===== config.mk =====
export PLATFORM = ihp-sg13g2
export DESIGN_NAME = ov7670_capture_px_flat
export DESIGN_NICKNAME = d
export VERILOG_FILES = /design/src/rtl/ov7670_pkg.sv /design/src/rtl/ov7670_capture_px_if.sv /design/src/rtl/ov7670_byte_pair.sv /design/src/rtl/ov7670_capture_px.sv /design/src/flat_wrapper.sv
export SDC_FILE = /design/constraint.sdc
export NUM_CORES = 1
export LEC_CHECK = 0
export ABC_AREA = 1
export BUFFER_PORTS_ARGS = -buffer_cell sg13g2_buf_4
export CORE_MARGIN = 20
export CORE_UTILIZATION = 50
export DETAILED_ROUTE_END_ITERATION = 6
export MAX_ROUTING_LAYER = Metal4
export PLACE_DENSITY_LB_ADDON = 0.3
export RECOVER_POWER = 50
export SETUP_SLACK_MARGIN = 0.4
export SKIP_CTS_REPAIR_TIMING = 1
export SYNTH_ARGS = -nofsm -noshare
export SYNTH_HDL_FRONTEND = slang
export SYNTH_SLANG_ARGS = --single-unit

===== constraint.sdc =====
create_clock -name pclk -period 3.01 [get_ports pclk]
set_clock_uncertainty 0.15 [all_clocks]
set_input_delay 0.602 -clock pclk [delete_from_list [all_inputs] [get_ports pclk]]
set_output_delay 0.602 -clock pclk [all_outputs]
set_load 0.03 [all_outputs]

===== src/rtl/ov7670_pkg.sv =====
// Shared types and helpers for the OV7670 pixel capture block.
package ov7670_pkg;

  // Decimation factor applied to both axes.
  typedef enum logic [1:0] {
    Decim1 = 2'd0,
    Decim2 = 2'd1,
    Decim4 = 2'd2,
    Decim8 = 2'd3
  } decim_e;

  // Output pixel format.
  typedef enum logic {
    FmtRgb565 = 1'b0,
    FmtRgb444 = 1'b1
  } fmt_e;

  // Capture sequencer states.
  typedef enum logic [1:0] {
    StIdle      = 2'd0,
    StWaitVs    = 2'd1,
    StWaitFrame = 2'd2,
    StCapture   = 2'd3
  } cap_state_e;

  // RGB565 word -> {4'h0, R[4:1], G[5:2], B[4:1]}.
  function automatic logic [15:0] pack_rgb444(input logic [15:0] w);
    return {4'h0, w[15:12], w[10:7], w[4:1]};
  endfunction

  // Low-bit mask selecting px/ln positions that must be zero to keep a word.
  function automatic logic [2:0] decim_mask(input decim_e dc);
    logic [2:0] m;
    unique case (dc)
      Decim1:  m = 3'b000;
      Decim2:  m = 3'b001;
      Decim4:  m = 3'b011;
      Decim8:  m = 3'b111;
      default: m = 3'b000;
    endcase
    return m;
  endfunction

endpackage


===== src/rtl/ov7670_capture_px_if.sv =====
// Camera input bus plus frame-buffer write port and status of the capture block.
interface ov7670_capture_px_if #(
  parameter int unsigned ADDR_W = 17
);
  logic              vsync;
  logic              href;
  logic [7:0]        d;
  logic [1:0]        decim;
  logic              fmt;
  logic              arm;
  logic              continuous;
  logic [ADDR_W-1:0] addr;
  logic [15:0]       dout;
  logic              we;
  logic              busy;
  logic              frame_done;
  logic              overflow;
  logic              byte_err;

  // Camera / controller side.
  modport master (
    output vsync, href, d, decim, fmt, arm, continuous,
    input  addr, dout, we, busy, frame_done, overflow, byte_err
  );

  // Capture block side.
  modport slave (
    input  vsync, href, d, decim, fmt, arm, continuous,
    output addr, dout, we, busy, frame_done, overflow, byte_err
  );
endinterface


===== src/rtl/ov7670_byte_pair.sv =====
// Assembles href-qualified byte pairs into 16-bit words; flags a dangling odd byte.
module ov7670_byte_pair (
  input  logic        pclk,
  input  logic        rst_n,
  input  logic        en_i,
  input  logic        href_i,
  input  logic [7:0]  d_i,
  output logic [15:0] word_o,
  output logic        word_valid_o,
  output logic        odd_err_o
);

  logic        phase_q, phase_d;
  logic [7:0]  hi_q, hi_d;
  logic [15:0] word_q, word_d;
  logic        valid_q, valid_d;
  logic        odd_q, odd_d;

  // Pairing: first byte of a pair is the high byte; disabling drops any half word.
  always_comb begin
    phase_d = phase_q;
    hi_d    = hi_q;
    word_d  = word_q;
    valid_d = 1'b0;
    odd_d   = 1'b0;
    if (!en_i) begin
      phase_d = 1'b0;
    end else if (href_i) begin
      if (!phase_q) begin
        hi_d    = d_i;
        phase_d = 1'b1;
      end else begin
        word_d  = {hi_q, d_i};
        valid_d = 1'b1;
        phase_d = 1'b0;
      end
    end else if (phase_q) begin
      odd_d   = 1'b1;
      phase_d = 1'b0;
    end
  end

  // Pairing state and registered word strobe.
  always_ff @(posedge pclk or negedge rst_n) begin
    if (!rst_n) begin
      phase_q <= 1'b0;
      hi_q    <= 8'h00;
      word_q  <= 16'h0000;
      valid_q <= 1'b0;
      odd_q   <= 1'b0;
    end else begin
      phase_q <= phase_d;
      hi_q    <= hi_d;
      word_q  <= word_d;
      valid_q <= valid_d;
      odd_q   <= odd_d;
    end
  end

  assign word_o       = word_q;
  assign word_valid_o = valid_q;
  assign odd_err_o    = odd_q;

endmodule


===== src/rtl/ov7670_capture_px.sv =====
// OV7670 frame capture: frame sequencing, decimation, formatting and buffer writes.
module ov7670_capture_px
  import ov7670_pkg::*;
#(
  parameter int unsigned ADDR_W  = 17,
  parameter int unsigned H_PIX   = 640,
  parameter int unsigned V_LINES = 480,
  parameter int unsigned DEPTH   = 76800
) (
  input logic           pclk,
  input logic           rst_n,
  ov7670_capture_px_if.slave cam
);

  localparam int unsigned PxW  = $clog2(H_PIX + 1);
  localparam int unsigned LnW  = $clog2(V_LINES + 2);
  localparam int unsigned CntW = ADDR_W + 1;

  localparam logic [PxW-1:0]  HPixL   = PxW'(H_PIX);
  localparam logic [LnW-1:0]  VLinesL = LnW'(V_LINES);
  localparam logic [LnW-1:0]  LnSat   = LnW'(V_LINES + 1);
  localparam logic [CntW-1:0] DepthL  = CntW'(DEPTH);

  // Registered camera inputs plus one-cycle history for edge detection.
  logic       vs_q, vs_prev_q, href_q, href_prev_q;
  logic [7:0] d_q;

  cap_state_e        state_q, state_d;
  decim_e            decim_q, decim_d;
  fmt_e              fmt_q, fmt_d;
  logic [PxW-1:0]    px_q, px_d;
  // Count of href rises this frame; line index is this minus one.
  logic [LnW-1:0]    ln_q, ln_d;
  logic [CntW-1:0]   wr_cnt_q, wr_cnt_d;
  logic [ADDR_W-1:0] addr_q, addr_d;
  logic [15:0]       dout_q, dout_d;
  logic              we_q, we_d;
  logic              fd_q, fd_d;
  logic              ovf_q, ovf_d;
  logic              err_q, err_d;

  logic [15:0] word;
  logic        word_valid, odd_err;
  logic        vs_rise, vs_fall, href_rise;
  logic [LnW-1:0] ln_idx;
  logic [2:0]  mask;
  logic        in_range, keep;

  // Input registers: all camera signals are sampled once before any use.
  always_ff @(posedge pclk or negedge rst_n) begin
    if (!rst_n) begin
      vs_q        <= 1'b0;
      vs_prev_q   <= 1'b0;
      href_q      <= 1'b0;
      href_prev_q <= 1'b0;
      d_q         <= 8'h00;
    end else begin
      vs_q        <= cam.vsync;
      vs_prev_q   <= vs_q;
      href_q      <= cam.href;
      href_prev_q <= href_q;
      d_q         <= cam.d;
    end
  end

  ov7670_byte_pair u_byte_pair (
    .pclk         (pclk),
    .rst_n        (rst_n),
    .en_i         (state_q == StCapture),
    .href_i       (href_q),
    .d_i          (d_q),
    .word_o       (word),
    .word_valid_o (word_valid),
    .odd_err_o    (odd_err)
  );

  assign vs_rise   = vs_q & ~vs_prev_q;
  assign vs_fall   = ~vs_q & vs_prev_q;
  assign href_rise = href_q & ~href_prev_q;
  assign ln_idx    = ln_q - LnW'(1);
  assign mask      = decim_mask(decim_q);
  assign in_range  = (px_q < HPixL) && (ln_q != '0) && (ln_q <= VLinesL);
  assign keep      = ((3'(px_q) & mask) == 3'd0) && ((3'(ln_idx) & mask) == 3'd0);

  // Sequencer, pixel/line counting, decimation and write-port generation.
  always_comb begin
    state_d  = state_q;
    decim_d  = decim_q;
    fmt_d    = fmt_q;
    px_d     = px_q;
    ln_d     = ln_q;
    wr_cnt_d = wr_cnt_q;
    addr_d   = addr_q;
    dout_d   = dout_q;
    we_d     = 1'b0;
    fd_d     = 1'b0;
    ovf_d    = ovf_q;
    err_d    = err_q;
    unique case (state_q)
      StIdle: begin
        if (cam.arm || cam.continuous) state_d = StWaitVs;
      end
      StWaitVs: begin
        if (vs_q) state_d = StWaitFrame;
      end
      StWaitFrame: begin
        if (vs_fall) begin
          state_d  = StCapture;
          decim_d  = decim_e'(cam.decim);
          fmt_d    = fmt_e'(cam.fmt);
          px_d     = '0;
          ln_d     = '0;
          wr_cnt_d = '0;
          addr_d   = '0;
          ovf_d    = 1'b0;
          err_d    = 1'b0;
        end
      end
      StCapture: begin
        if (vs_rise) begin
          // Frame end wins over any word completing this cycle.
          fd_d    = 1'b1;
          state_d = cam.continuous ? StWaitFrame : StIdle;
        end else begin
          if (href_rise) begin
            px_d = '0;
            if (ln_q != LnSat) ln_d = ln_q + LnW'(1);
          end
          if (odd_err) err_d = 1'b1;
          if (word_valid) begin
            if (!in_range) begin
              err_d = 1'b1;
            end else begin
              px_d = px_q + PxW'(1);
              if (keep) begin
                if (wr_cnt_q == DepthL) begin
                  ovf_d = 1'b1;
                end else begin
                  we_d     = 1'b1;
                  addr_d   = wr_cnt_q[ADDR_W-1:0];
                  dout_d   = (fmt_q == FmtRgb444) ? pack_rgb444(word) : word;
                  wr_cnt_d = wr_cnt_q + CntW'(1);
                end
              end
            end
          end
        end
      end
      default: state_d = StIdle;
    endcase
  end

  // Sequencer and output state.
  always_ff @(posedge pclk or negedge rst_n) begin
    if (!rst_n) begin
      state_q  <= StIdle;
      decim_q  <= Decim1;
      fmt_q    <= FmtRgb565;
      px_q     <= '0;
      ln_q     <= '0;
      wr_cnt_q <= '0;
      addr_q   <= '0;
      dout_q   <= 16'h0000;
      we_q     <= 1'b0;
      fd_q     <= 1'b0;
      ovf_q    <= 1'b0;
      err_q    <= 1'b0;
    end else begin
      state_q  <= state_d;
      decim_q  <= decim_d;
      fmt_q    <= fmt_d;
      px_q     <= px_d;
      ln_q     <= ln_d;
      wr_cnt_q <= wr_cnt_d;
      addr_q   <= addr_d;
      dout_q   <= dout_d;
      we_q     <= we_d;
      fd_q     <= fd_d;
      ovf_q    <= ovf_d;
      err_q    <= err_d;
    end
  end

  assign cam.addr       = addr_q;
  assign cam.dout       = dout_q;
  assign cam.we         = we_q;
  assign cam.busy       = (state_q != StIdle);
  assign cam.frame_done = fd_q;
  assign cam.overflow   = ovf_q;
  assign cam.byte_err   = err_q;

endmodule


===== src/flat_wrapper.sv =====
// flat-port wrapper written by rule: the top's interface ports become plain ports
module ov7670_capture_px_flat import ov7670_pkg::*;
#(
  parameter int unsigned ADDR_W  = 17,
  parameter int unsigned H_PIX   = 640,
  parameter int unsigned V_LINES = 480,
  parameter int unsigned DEPTH   = 76800
)
  (pclk, rst_n, cam_vsync, cam_href, cam_d, cam_decim, cam_fmt, cam_arm, cam_continuous, cam_addr, cam_dout, cam_we, cam_busy, cam_frame_done, cam_overflow, cam_byte_err);
  ov7670_capture_px_if #(.ADDR_W(ADDR_W)) cam_i ();
  input logic pclk;
  input logic rst_n;
  input wire logic [$bits(cam_i.vsync)-1:0] cam_vsync;
  input wire logic [$bits(cam_i.href)-1:0] cam_href;
  input wire logic [$bits(cam_i.d)-1:0] cam_d;
  input wire logic [$bits(cam_i.decim)-1:0] cam_decim;
  input wire logic [$bits(cam_i.fmt)-1:0] cam_fmt;
  input wire logic [$bits(cam_i.arm)-1:0] cam_arm;
  input wire logic [$bits(cam_i.continuous)-1:0] cam_continuous;
  output wire logic [$bits(cam_i.addr)-1:0] cam_addr;
  output wire logic [$bits(cam_i.dout)-1:0] cam_dout;
  output wire logic [$bits(cam_i.we)-1:0] cam_we;
  output wire logic [$bits(cam_i.busy)-1:0] cam_busy;
  output wire logic [$bits(cam_i.frame_done)-1:0] cam_frame_done;
  output wire logic [$bits(cam_i.overflow)-1:0] cam_overflow;
  output wire logic [$bits(cam_i.byte_err)-1:0] cam_byte_err;
  assign cam_i.vsync = cam_vsync;
  assign cam_i.href = cam_href;
  assign cam_i.d = cam_d;
  assign cam_i.decim = cam_decim;
  assign cam_i.fmt = cam_fmt;
  assign cam_i.arm = cam_arm;
  assign cam_i.continuous = cam_continuous;
  assign cam_addr = cam_i.addr;
  assign cam_dout = cam_i.dout;
  assign cam_we = cam_i.we;
  assign cam_busy = cam_i.busy;
  assign cam_frame_done = cam_i.frame_done;
  assign cam_overflow = cam_i.overflow;
  assign cam_byte_err = cam_i.byte_err;
  ov7670_capture_px #(.ADDR_W(ADDR_W), .H_PIX(H_PIX), .V_LINES(V_LINES), .DEPTH(DEPTH)) u_core (.pclk(pclk), .rst_n(rst_n), .cam(cam_i));
endmodule

After elaboration in Yosys (flattened, before gate mapping)
Index checks and enable logic that the tools add are counted.
{"block": "word_totals", "out_inout_bits": 38, "reg_bits": 118}
{"block": "op_classes", "addsub": 4, "bitwise": 11, "n_reduce_logical": 20, "n_eq_ne": 20, "order_cmp": 2, "n_mux": 61}
{"op": "$mux W18", "count": 6}
{"op": "$mux W17", "count": 6}
{"op": "$mux W10", "count": 5}
{"op": "$mux W9", "count": 4}
{"op": "$pmux W18 S2", "count": 1}
{"op": "$pmux W17 S2", "count": 1}
{"op": "$mux W1", "count": 26}
{"op": "$ne A2 B1 Y1 const B", "count": 10}
{"op": "$pmux W10 S2", "count": 1}
{"op": "$add A18 B1 Y18 const B", "count": 1}
{"op": "$eq A18 B17 Y1 const B", "count": 1}
{"op": "$pmux W9 S2", "count": 1}
{"op": "$mux W16", "count": 1}
{"op": "$reduce_and A7 Y1", "count": 2}
{"op": "$pmux W3 S4", "count": 1}
{"op": "$add A10 B1 Y10 const B", "count": 1}
{"op": "$lt A10 B10 Y1 const B", "count": 1}
{"op": "$mux W2", "count": 5}
{"op": "$add A9 B1 Y9 const B", "count": 1}
{"op": "$le A9 B9 Y1 const B", "count": 1}
{"op": "$ne A9 B9 Y1 const B", "count": 1}
{"op": "$reduce_and A3 Y1", "count": 3}
{"op": "$reduce_bool A9 Y1", "count": 1}
{"op": "$eq A2 B2 Y1 const B", "count": 4}
{"op": "17 further kinds", "count": 33}

Longest topological paths before layout
Gate-level depths: netlist of the first run.
{"block": "logic_depth", "depth_word": 10, "mapped_depth": 16, "depth_no_buf": 14}

Cells and area by module
A second synthesis of the first run with hierarchy kept.
{"block": "hier_totals", "cells_unflattened": 557, "area_unflattened_um2": 9411.2}
{"module": "ov7670_capture_px", "n_inst": 1, "seq_area_each_um2": 4458.0, "cells_per_inst": 446, "area_each_um2": 7371.8}
{"module": "ov7670_byte_pair", "n_inst": 1, "seq_area_each_um2": 1322.7, "cells_per_inst": 111, "area_each_um2": 2039.4}

Worst setup path before layout of the first run
No wires, ideal clock.
{"block": "synth_timing", "kind": "register to register", "startpoint": "register u_core.ln_q[0]", "endpoint": "register u_core.dout_q[12], in the netlist u_core.cam.dout[12]", "slack_ns": 1.440, "period_less_slack_ns": 1.570, "required_time_ns": 2.732, "arrival_ns": 1.292, "path_stages_with_launch": 15, "cell_sequence": "dfrbpq_1 -> buf_8 -> nor2_2 -> nand3_1 -> nand2_1 -> nand2_2 -> nor3_2 -> nand3_1 -> nand2_1 -> nand2_1 -> nor2_1 -> buf_4 -> buf_2 -> nand3_1 -> o21ai_1"}
{"block": "synth_between", "elab_chain_len": 5, "elab_cells_between_ends": 9, "classes_between": "add/sub: 1; order compare: 1; bitwise: 1; reduce/logical: 6"}
{"element": "from (decl)", "line_no": "ov7670_capture_px.sv:33", "rtl": "logic [LnW-1:0] ln_q, ln_d;"}
{"element": "from (signal assigned)", "line_no": "ov7670_capture_px.sv:173", "rtl": "ln_q <= ln_d;"}
{"element": "$sub A3 B1 Y3", "line_no": "ov7670_capture_px.sv:80", "rtl": "assign ln_idx = ln_q - LnW'(1);"}
{"element": "$and A3 B3 Y3", "line_no": "ov7670_capture_px.sv:83", "rtl": "assign keep = ((3'(px_q) & mask) == 3'd0) && ((3'(ln_idx) & mask) == 3'd0);"}
{"element": "$logic_not A3 Y1", "line_no": "ov7670_capture_px.sv:83"}
{"element": "$logic_and A1 B1 Y1", "line_no": "ov7670_capture_px.sv:83"}
{"element": "$reduce_and A6 Y1 (no line) (*)"}
{"element": "to (signal assigned)", "line_no": "ov7670_capture_px.sv:176", "rtl": "dout_q <= dout_d;"}
{"element": "to (decl)", "line_no": "ov7670_capture_px.sv:36", "rtl": "logic [15:0] dout_q, dout_d;"}
Mark *: on every way between the ends. The rest lies on a longest branch, timed or not.
A chain may end at the register's enable or synchronous reset.

Worst setup path in the final report of the first run
{"block": "layout_timing", "startpoint": "register u_core.ln_q[0]", "endpoint": "register u_core.dout_q[2], in the netlist u_core.cam.dout[2]"}
The elaborated chain is that of the path after synthesis.

==> results.sh, run 1 <==
export IMPL_die_area_sq_um=31590
export IMPL_busiest_layer="Metal2"
export IMPL_cts_made_buffers=49
export IMPL_path_clk_slew_ps=40
export IMPL_cts_tree="done"
export IMPL_tap_cells=0
export IMPL_syn_to_final_growth_pct=18.98
export IMPL_hold_class="reg -> reg"
export IMPL_post_route_drc_count=0
export IMPL_wl_per_cell_um=22.78
export IMPL_status="finished, violations left"
export IMPL_htreeDepth=5
export IMPL_post_place_ws_ps=892.2
export IMPL_postSynthCellCount=560
export IMPL_use_metal2_pct=18.33
export IMPL_final_nets=705
export IMPL_setup_ws_ps=801.7
export IMPL_fin_crit_ps=2208
export IMPL_ioPinCount=55
export IMPL_die_height_um=177.7
export IMPL_port_buffers=54
export IMPL_antenna_found_initial=0
export IMPL_netlist_area_sq_um=9484
export IMPL_grt_remaining_overflow=0
export IMPL_syn_avg_cell_area_sq_um=16.94
export IMPL_drv_slew=0
export IMPL_drtAntennaViolNets=0
export IMPL_p_leak_nw=496.4
export IMPL_fmaxAchievable_mhz=452.8
export IMPL_drv_cap=0
export IMPL_synth_compound_area_share_pct=11.19
export IMPL_violations="max-fanout violations"
export IMPL_rsz0062_at_grt="no"
export IMPL_num_vias=4109
export IMPL_grt_pass1_wl_mm=26.18
export IMPL_fin_area_sq_um=11280
export IMPL_ys_seq_area_share_pct=60.95
export IMPL_nFillCells=935
export IMPL_core_sq_um=18160
export IMPL_cp_start_kind="flip-flop"
export IMPL_drtPass1Iterations=4
export IMPL_dp_hpwl_mm=11.92
export IMPL_powerDensity_nw_per_um2=449.5
export IMPL_ys_seq_elements=118
export IMPL_use_metal3_pct=10.82
export IMPL_row_count=35
export IMPL_placed_cell_area_sq_um=10380
export IMPL_setup_tns_final_ps=0
export IMPL_fin_util_pct=62.13
export IMPL_fin_hold_ws_ps=73.71
export IMPL_vias_per_cell=5.904
export IMPL_initialDrtViolationCount=191
export IMPL_synthXorXnorAreaFrac_pct=0.6122
export IMPL_clockBufferDepth=3
export IMPL_synth_simple_area_share_pct=18.54
export IMPL_tightest_slew_ps=317.1
export IMPL_routed_wl_mm=15.85
export IMPL_start_util_pct=52.22
export IMPL_arrival_ps=2340
export IMPL_drv_fanout=1
export IMPL_synth_cell_types=30
export IMPL_synth_comb_area_leader="simple AND/OR/NAND/NOR gates"
export IMPL_min_delay_path_depth=0
export IMPL_grt_pass1_vias=4243
export IMPL_critPathMaxFanout=8
export IMPL_critPathRequiredTime_ps=3140
export IMPL_grt_use_total_pct=9.818
export IMPL_drive_gt1_share_pct=14.51
export IMPL_clock_latency_ps=420
export IMPL_slew_headroom_pct=87.35
export IMPL_metal4_usage_pct=0
export IMPL_worstRegToRegCells=14
export IMPL_ir_worst_vdd_v=0.003859
export IMPL_n_antenna_cell=0
export IMPL_gp_congestion=0.5981
export IMPL_tritoncts_num_sinks=118
export IMPL_worstSetupEndpointType="flip-flop"
export IMPL_final_setup_viol_count=0
export IMPL_grt_max_degree=17
export IMPL_final_hold_violation_count=0
export IMPL_crit_type="reg -> reg"
export IMPL_period_share_pct=73.36
export IMPL_cts_root_buffer="buf_4"
export IMPL_die_w_um=177.7
export IMPL_synth_nets=577
export IMPL_synthMuxAreaShare_pct=1.913
export IMPL_yosys_warnings=1
-- logic make-up (layout without fill, tap and decap cells) --
logic type	count (synthesis)	count (layout)
and+or+nand+nor	214	214
DFF	118	118
AOI/OAI and AO/OA	114	114
buffers and inverters	100	236
muxes	10	10
xor gates and xnor gates	4	4
-- layout by cell type (no fill, tap or decap), drive strengths merged --
cell / Yosys / final
buf: 21 / 137
dfrbpq: 118 / 118
inv: 79 / 89
nand2: 83 / 83
o21ai: 79 / 79
nor2: 54 / 54
nand3: 33 / 33
a21oi: 28 / 28
nor3: 19 / 19
mux2: 10 / 10
dlygate4sd2: 0 / 10
nand4: 8 / 8
nand2b: 8 / 8
nor4: 4 / 4
a21o: 4 / 4
xnor2: 3 / 3
nor2b: 3 / 3
a221oi: 2 / 2
xor2: 1 / 1
nand3b: 1 / 1
and2: 1 / 1
a22oi: 1 / 1
-- sequential cells by signal, summed over array words and instances, names as in the netlist, 2 cells and up --
| name | flops |
|---|---|
| u_core.u_byte_pair.hi_q | 8 |
| u_core.cam.dout | 16 |
| u_core.decim_q | 2 |
| u_core.px_q | 10 |
| u_core.cam.addr | 17 |
| u_core.state_q | 2 |
| u_core.ln_q | 9 |
| u_core.u_byte_pair.word_o | 16 |
| u_core.wr_cnt_q | 18 |
| u_core.d_q | 8 |
-- power breakdown --
part	switching, mW	internal (mW)	total [mW]
sequential	0.149	2.61	2.76
clock	0.461	0.797	1.26
combinational	0.665	0.392	1.06
total	1.27	3.80	5.07
-- cell usage after synthesis (all sizes together) --
master	count	area, sq um
nor2b	3	30.84
nand4	8	87.09
nor2	54	395.5
a221oi	2	29.03
xnor2	3	43.55
nand2b	8	72.58
nand3b	1	12.70
and2	1	9.072
nand2	83	606.0
buf	21	206.8
a21oi	28	254.0
nor4	4	43.55
nand3	33	299.4
xor2	1	14.52
a21o	4	50.80
o21ai	79	716.7
dfrbpq	118	5781
nor3	19	201.4
inv	79	437.3
a22oi	1	10.85
mux2	10	181.4
-- cell type report --
cell class	instances	area, sq um	share of cell area [%]
clock buffer	49	856.4	7.590
timing repair buffer	98	1096	9.712
clock inverter	10	54.43	0.4824
multi-input combinational	342	3059	27.11
sequential	118	5781	51.23
inverter	79	437.3	3.875
-- worst paths after layout --
| path | startpoint | endpoint | slack (ps) |
|---|---|---|---|
| max | u_core.ln_q[0]$_DFFE_PN0P_ | u_core.cam.dout[2]$_DFFE_PN0P_ | 800 |
| min | u_core.href_q$_DFF_PN0_ | u_core.href_prev_q$_DFF_PN0_ | 70 |
| max in group asynchronous | rst_n | u_core.cam.dout[3]$_DFFE_PN0P_ | 1640 |
| max reg2reg | u_core.ln_q[0]$_DFFE_PN0P_ | u_core.cam.dout[2]$_DFFE_PN0P_ | 800 |
| min reg2reg | u_core.href_q$_DFF_PN0_ | u_core.href_prev_q$_DFF_PN0_ | 70 |
| min in group asynchronous | rst_n | u_core.d_q[2]$_DFF_PN0_ | 350 |
-- metrics by stage --
| stage | total power [mW] | instances |
|---|---|---|
| final | 5.072 | 696 |
| after floorplan | 3.452 | 560 |
| after CTS | 5.095 | 696 |
| after global placement | 3.803 | 637 |
| after global routing | 5.326 | 696 |
| after detailed placement | 3.834 | 637 |
-- layer usage --
layer | routed length (um) | part of all wire (%)
Metal5 | 0 | 0
Metal4 | 323 | 2.0
Metal3 | 6833 | 43
Metal2 | 8696 | 55
-- worst max-delay path, stage by stage, from the launching register on --
cell and delay (ps):
dfrbpq_1 230, nor2_2 80, nand3_1 110, nand2_1 70, nand2_2 60, nor3_2 170
nand3_1 130, nand2_1 50, nand2_1 90, nor2_1 190, buf_1 200, buf_1 180
buf_1 170, nor2_1 70, a21oi_1 90
No activity file was read; power rests on OpenSTA's default activity.
==> inputs of run 2 (changes only) <==
==> constraint.sdc (replaced) <==
create_clock -name pclk -period 1.85 [get_ports pclk]
set_clock_uncertainty 0.15 [all_clocks]
set_input_delay 0.37 -clock pclk [delete_from_list [all_inputs] [get_ports pclk]]
set_output_delay 0.37 -clock pclk [all_outputs]
set_load 0.03 [all_outputs]
==> run 2 against run 1 <==
  * The run still ends with max-fanout violations unresolved
  * Routed wire length increased by 18%
  * Worst hold slack worse by 32 ps
  * Die area did not move
  * Cell count is 11% higher
  * Register-to-register slack got worse by 690 ps
  * Non-clock buffer count rose by 79
  * Flip-flop and latch count unchanged
  * Critical endpoint is now u_core.wr_cnt_q[3]$_DFFE_PN0P_
  * Largest cell class unchanged
==> results.sh, run 2 (synthesized netlist as in run 1, its figures left out) <==
export IMPL_status="finished, violations left"
export IMPL_violations="max-fanout violations"
export IMPL_crit_type="reg -> reg"
export IMPL_ir_worst_vdd_v=0.008958
export IMPL_initialDrtViolationCount=254
export IMPL_wl_metal2_mm=10.09
export IMPL_slew_headroom_pct=90.12
export IMPL_ioPinCount=55
export IMPL_hold_class="in -> reg"
export IMPL_wl_metal4_um=919
export IMPL_final_nets=784
export IMPL_clock_latency_ps=430
export IMPL_largest_register="u_core.wr_cnt_q"
export IMPL_dr_max_layer_used="Metal4"
export IMPL_htreeDepth=5
export IMPL_clockBufferDepth=3
export IMPL_arrival_ps=1890
export IMPL_die_area_sq_um=31590
export IMPL_critPathRequiredTime_ps=2000
export IMPL_cts_made_buffers=49
export IMPL_critPathMaxFanout=6
export IMPL_n_antenna_cell=0
export IMPL_row_count=35
export IMPL_fmaxAchievable_mhz=575.2
export IMPL_rsz0062_at_grt="yes"
export IMPL_period_share_pct=93.97
export IMPL_worstSetupEndpointType="flip-flop"
export IMPL_cts_root_buffer="buf_4"
export IMPL_drv_slew=0
export IMPL_drive_gt1_share_pct=26.58
export IMPL_wl_metal3_mm=7.769
export IMPL_fin_hold_ws_ps=41.26
export IMPL_tightest_slew_ps=247.7
export IMPL_grt_remaining_overflow=0
export IMPL_routed_wl_mm=18.78
export IMPL_final_setup_viol_count=0
export IMPL_drtPass1Iterations=5
export IMPL_grt_pass1_wl_mm=26.30
export IMPL_nFillCells=765
export IMPL_cts_tree="done"
export IMPL_grt_max_degree=17
export IMPL_largest_reg_flops=18
export IMPL_setup_ws_ps=111.6
export IMPL_fin_util_pct=70.34
export IMPL_drtAntennaViolNets=0
export IMPL_post_route_drc_count=0
export IMPL_start_util_pct=52.22
export IMPL_die_height_um=177.7
export IMPL_final_cell_mix="110 x dfrbpq_1, 79 x o21ai_1, 79 x buf_1, 78 x inv_1, 76 x buf_4"
export IMPL_layout_commonest_cell="dfrbpq_1"
export IMPL_powerDensity_nw_per_um2=722.9
export IMPL_syn_to_final_growth_pct=34.70
export IMPL_dp_hpwl_mm=12.11
export IMPL_num_vias=4568
export IMPL_die_w_um=177.7
export IMPL_tap_cells=0
export IMPL_p_leak_nw=450.6
export IMPL_core_sq_um=18160
export IMPL_path_clk_slew_ps=30
export IMPL_post_place_ws_ps=106.5
export IMPL_tritoncts_num_sinks=118
export IMPL_port_buffers=54
export IMPL_cp_start_kind="flip-flop"
export IMPL_grt_pass1_vias=4310
export IMPL_drv_fanout=1
export IMPL_wl_per_cell_um=24.23
export IMPL_vias_per_cell=5.894
export IMPL_grt_use_total_pct=9.954
export IMPL_gp_congestion=0.6144
export IMPL_fin_crit_ps=1738
export IMPL_final_hold_violation_count=0
export IMPL_drv_cap=0
export IMPL_antenna_found_initial=0
run 2: final cells by class:
class / count / area [sq um] / area share [%]
multi-input cells: 342 / 3302 / 25.85
flip-flops and latches: 118 / 5795 / 45.36
clock buffers: 49 / 856.4 / 6.704
clock inverters: 10 / 54.43 / 0.4261
repair buffers: 177 / 2295 / 17.97
inverters: 79 / 471.7 / 3.693
run 2: power breakdown:
part / internal, mW / switching, mW / total (mW)
clock network: 1.30 / 0.772 / 2.07
registers: 4.25 / 0.263 / 4.51
logic: 1.29 / 1.36 / 2.65
run 2: path summary, 6_finish.rpt:
path,slack [ps],end,startpoint,depth (start not counted)
setup / recovery,110,u_core.wr_cnt_q[3]$_DFFE_PN0P_,u_core.ln_q[2]$_DFFE_PN0P_,16
hold / removal,40,u_core.state_q[1]$_DFFE_PN0P_,cam_continuous,3
setup reg to reg,110,u_core.wr_cnt_q[3]$_DFFE_PN0P_,u_core.ln_q[2]$_DFFE_PN0P_,16
hold reg to reg,80,u_core.href_prev_q$_DFF_PN0_,u_core.href_q$_DFF_PN0_,0
max in group asynchronous,260,u_core.cam.addr[7]$_DFFE_PN0P_,rst_n,5
min in group asynchronous,500,u_core.px_q[5]$_DFFE_PN0P_,rst_n,2
run 2: metal layers:
layer | vias to the layer above | global-route usage [%]
Metal3 | 154 | 11.62
Metal4 | 0 | 0.2599
Metal5 | - | -
Metal1 | 2367 | -
Metal2 | 2047 | 17.48
run 2: critical path: stages (launching register included):
cell      delay (ps)
dfrbpq_1         240
inv_1             80
nand2_1           50
nand3_1           80
nand2_1           50
nand3_1           80
nand2_1           50
nand3_1           80
nand2_1           50
nand2_2           80
buf_1             90
nor2b_2          130
buf_2            130
buf_8             90
buf_8             70
nand2_2           50
a21oi_1           80
run 2: metrics by stage:
| stage | setup TNS [ps] | instances | total power [mW] | instance area [sq um] |
|---|---|---|---|---|
| 3_5_place_dp | 0 | 647 | 6.370 | 10610 |
| 4_1_cts | 0 | 706 | 8.431 | 11520 |
| 6_report | 0 | 775 | 9.235 | 12780 |
| 2_1_floorplan | 0 | 560 | 5.944 | 9832 |
| 5_1_grt | -3.929 | 775 | 9.623 | 12780 |
| 3_3_place_gp | 0 | 647 | 6.309 | 10610 |
==> inputs of run 3 (changes only) <==
--- a/config.mk
+++ b/config.mk
@@ -12,7 +12,6 @@
 export DETAILED_ROUTE_END_ITERATION = 6
 export MAX_ROUTING_LAYER = Metal4
 export PLACE_DENSITY_LB_ADDON = 0.3
-export RECOVER_POWER = 50
 export SETUP_SLACK_MARGIN = 0.4
 export SKIP_CTS_REPAIR_TIMING = 1
 export SYNTH_ARGS = -nofsm -noshare
==> run 3 against run 2 <==
  * The run still ends with max-fanout violations unresolved
  * Critical path type unchanged
  * Worst setup slack got worse by 1.6 ps
  * Clock power hardly changed
  * Count of clock-buffer cells in the layout unchanged
  * Non-clock buffer count is the same
  * Critical endpoint unchanged
  * Critical path depth stayed put
  * Utilization grew 0.24 points
==> results.sh, run 3 (synthesized netlist as in run 1, its figures left out) <==
export IMPL_grt_max_degree=17
export IMPL_drv_cap=0
export IMPL_cts_made_buffers=49
export IMPL_final_nets=784
export IMPL_period_share_pct=94.06
export IMPL_clockBufferDepth=3
export IMPL_post_route_drc_count=0
export IMPL_drv_slew=0
export IMPL_cts_root_buffer="buf_4"
export IMPL_violations="max-fanout violations"
export IMPL_grt_use_total_pct=9.954
export IMPL_layout_commonest_cell="dfrbpq_1"
export IMPL_final_hold_violation_count=0
export IMPL_ir_worst_vdd_v=0.008948
export IMPL_dp_hpwl_mm=12.11
export IMPL_slew_headroom_pct=90.54
export IMPL_row_count=35
export IMPL_start_util_pct=52.22
export IMPL_hold_class="in -> reg"
export IMPL_pwr_share_comb_pct=28.8
export IMPL_p_int_mw=6.854
export IMPL_wl_per_cell_um=24.28
export IMPL_worstSetupEndpointType="flip-flop"
export IMPL_drtPass1Iterations=4
export IMPL_grt_pass1_vias=4310
export IMPL_critPathRequiredTime_ps=2000
export IMPL_routed_wl_mm=18.82
export IMPL_die_height_um=177.7
export IMPL_n_antenna_cell=0
export IMPL_arrival_ps=1890
export IMPL_largest_register="u_core.wr_cnt_q"
export IMPL_clock_latency_ps=430
export IMPL_clkPwrFrac_pct=22.3
export IMPL_port_buffers=54
export IMPL_drive_gt1_share_pct=29.29
export IMPL_fin_hold_ws_ps=45.40
export IMPL_final_cell_mix="108 x dfrbpq_1, 87 x buf_4, 79 x o21ai_1, 77 x inv_1, 73 x buf_1"
export IMPL_cts_tree="done"
export IMPL_placed_cell_area_sq_um=10610
export IMPL_ioPinCount=55
export IMPL_p_leak_nw=451.5
export IMPL_fmaxAchievable_mhz=574.7
export IMPL_wl_metal4_um=841
export IMPL_status="finished, violations left"
export IMPL_vias_per_cell=5.845
export IMPL_tap_cells=0
export IMPL_cp_start_kind="flip-flop"
export IMPL_final_setup_viol_count=0
export IMPL_fin_area_sq_um=12820
export IMPL_syn_to_final_growth_pct=35.16
export IMPL_nFillCells=756
export IMPL_path_clk_slew_ps=30
export IMPL_powerDensity_nw_per_um2=722.2
export IMPL_tritoncts_num_sinks=118
export IMPL_initialDrtViolationCount=229
export IMPL_crit_type="reg -> reg"
export IMPL_grt_remaining_overflow=0
export IMPL_core_sq_um=18160
export IMPL_htreeDepth=5
export IMPL_tightest_slew_ps=237.2
export IMPL_drv_fanout=1
export IMPL_antenna_found_initial=0
export IMPL_grt_pass1_wl_mm=26.30
export IMPL_sw_frac_of_total_pct=25.96
export IMPL_die_area_sq_um=31590
export IMPL_fin_crit_ps=1740
export IMPL_die_w_um=177.7
export IMPL_num_vias=4530
export IMPL_largest_reg_flops=18
export IMPL_drtAntennaViolNets=0
export IMPL_power_switching_mw=2.403
export IMPL_gp_congestion=0.6144
export IMPL_pwr_share_seq_pct=48.9
export IMPL_power_mw=9.257
export IMPL_critPathMaxFanout=6
export IMPL_rsz0062_at_grt="yes"
export IMPL_wl_metal3_mm=7.733
export IMPL_wl_metal2_mm=10.25
==> run 3: cell types whose count changed in the layout (fill, tap and decap cells not counted), moves of 2 or more <==
cell / previous run / this run
buf_1: 79 / 73
dlygate4sd2_1: 10 / 0
dfrbpq_1: 110 / 108
buf_4: 76 / 87
buf_2: 8 / 12
dfrbpq_2: 8 / 10
==> run 3: power groups by stage <==
stage / clock network (mW) / registers (mW) / logic, mW
detailed placement: 0 / 4.54 / 1.83
CTS: 2.08 / 4.51 / 1.85
global route: 2.21 / 4.57 / 2.86
finish: 2.07 / 4.52 / 2.67
global placement: 0 / 4.52 / 1.79
floorplan: 0 / 4.62 / 1.32
==> run 3: per-stage QoR <==
| step | setup WS [ps] | TNS [ps] | std cells | util (%) |
|---|---|---|---|---|
| finish | 110.0 | 0 | 775 | 70.58 |
| global route | -3.236 | -3.236 | 775 | 70.58 |
| CTS | 91.82 | 0 | 706 | 63.42 |
| detailed placement | 106.5 | 0 | 647 | 58.40 |
| global placement | 190.7 | 0 | 647 | 58.40 |
| floorplan | 306.7 | 0 | 560 | - |
==> run 3: worst paths after layout <==
path	from	to	slack, ps	depth (start not counted)
max	u_core.ln_q[2]$_DFFE_PN0P_	u_core.wr_cnt_q[3]$_DFFE_PN0P_	110	16
min	cam_continuous	u_core.state_q[1]$_DFFE_PN0P_	50	3
max reg2reg	u_core.ln_q[2]$_DFFE_PN0P_	u_core.wr_cnt_q[3]$_DFFE_PN0P_	110	16
min reg2reg	u_core.href_q$_DFF_PN0_	u_core.href_prev_q$_DFF_PN0_	80	0
max in group asynchronous	rst_n	u_core.wr_cnt_q[5]$_DFFE_PN0P_	660	4
min in group asynchronous	rst_n	u_core.px_q[5]$_DFFE_PN0P_	390	2
==> run 3: layout make-up <==
class | instances | area (sq um) | share of cell area (%)
inverter | 79 | 473.6 | 3.694
clock inverter | 10 | 54.43 | 0.4246
sequential | 118 | 5799 | 45.24
clock buffer | 49 | 856.4 | 6.681
multi-input combinational | 342 | 3309 | 25.82
timing repair buffer | 177 | 2326 | 18.15
==> run 3: worst max-delay path: stages, from the launching register on <==
cell	delay [ps]
dfrbpq_1	240
inv_1	80
nand2_1	50
nand3_1	80
nand2_1	50
nand3_1	80
nand2_1	50
nand3_1	80
nand2_1	50
nand2_2	80
buf_1	90
nor2b_2	130
buf_2	130
buf_8	90
buf_8	70
nand2_2	50
a21oi_1	80
==> run 3: routing by layer <==
metal   part of all wire, %  GRT usage [%]
Metal5                    0              -
Metal4                  4.5         0.2599
Metal3                   41          11.62
Metal2                   54          17.48
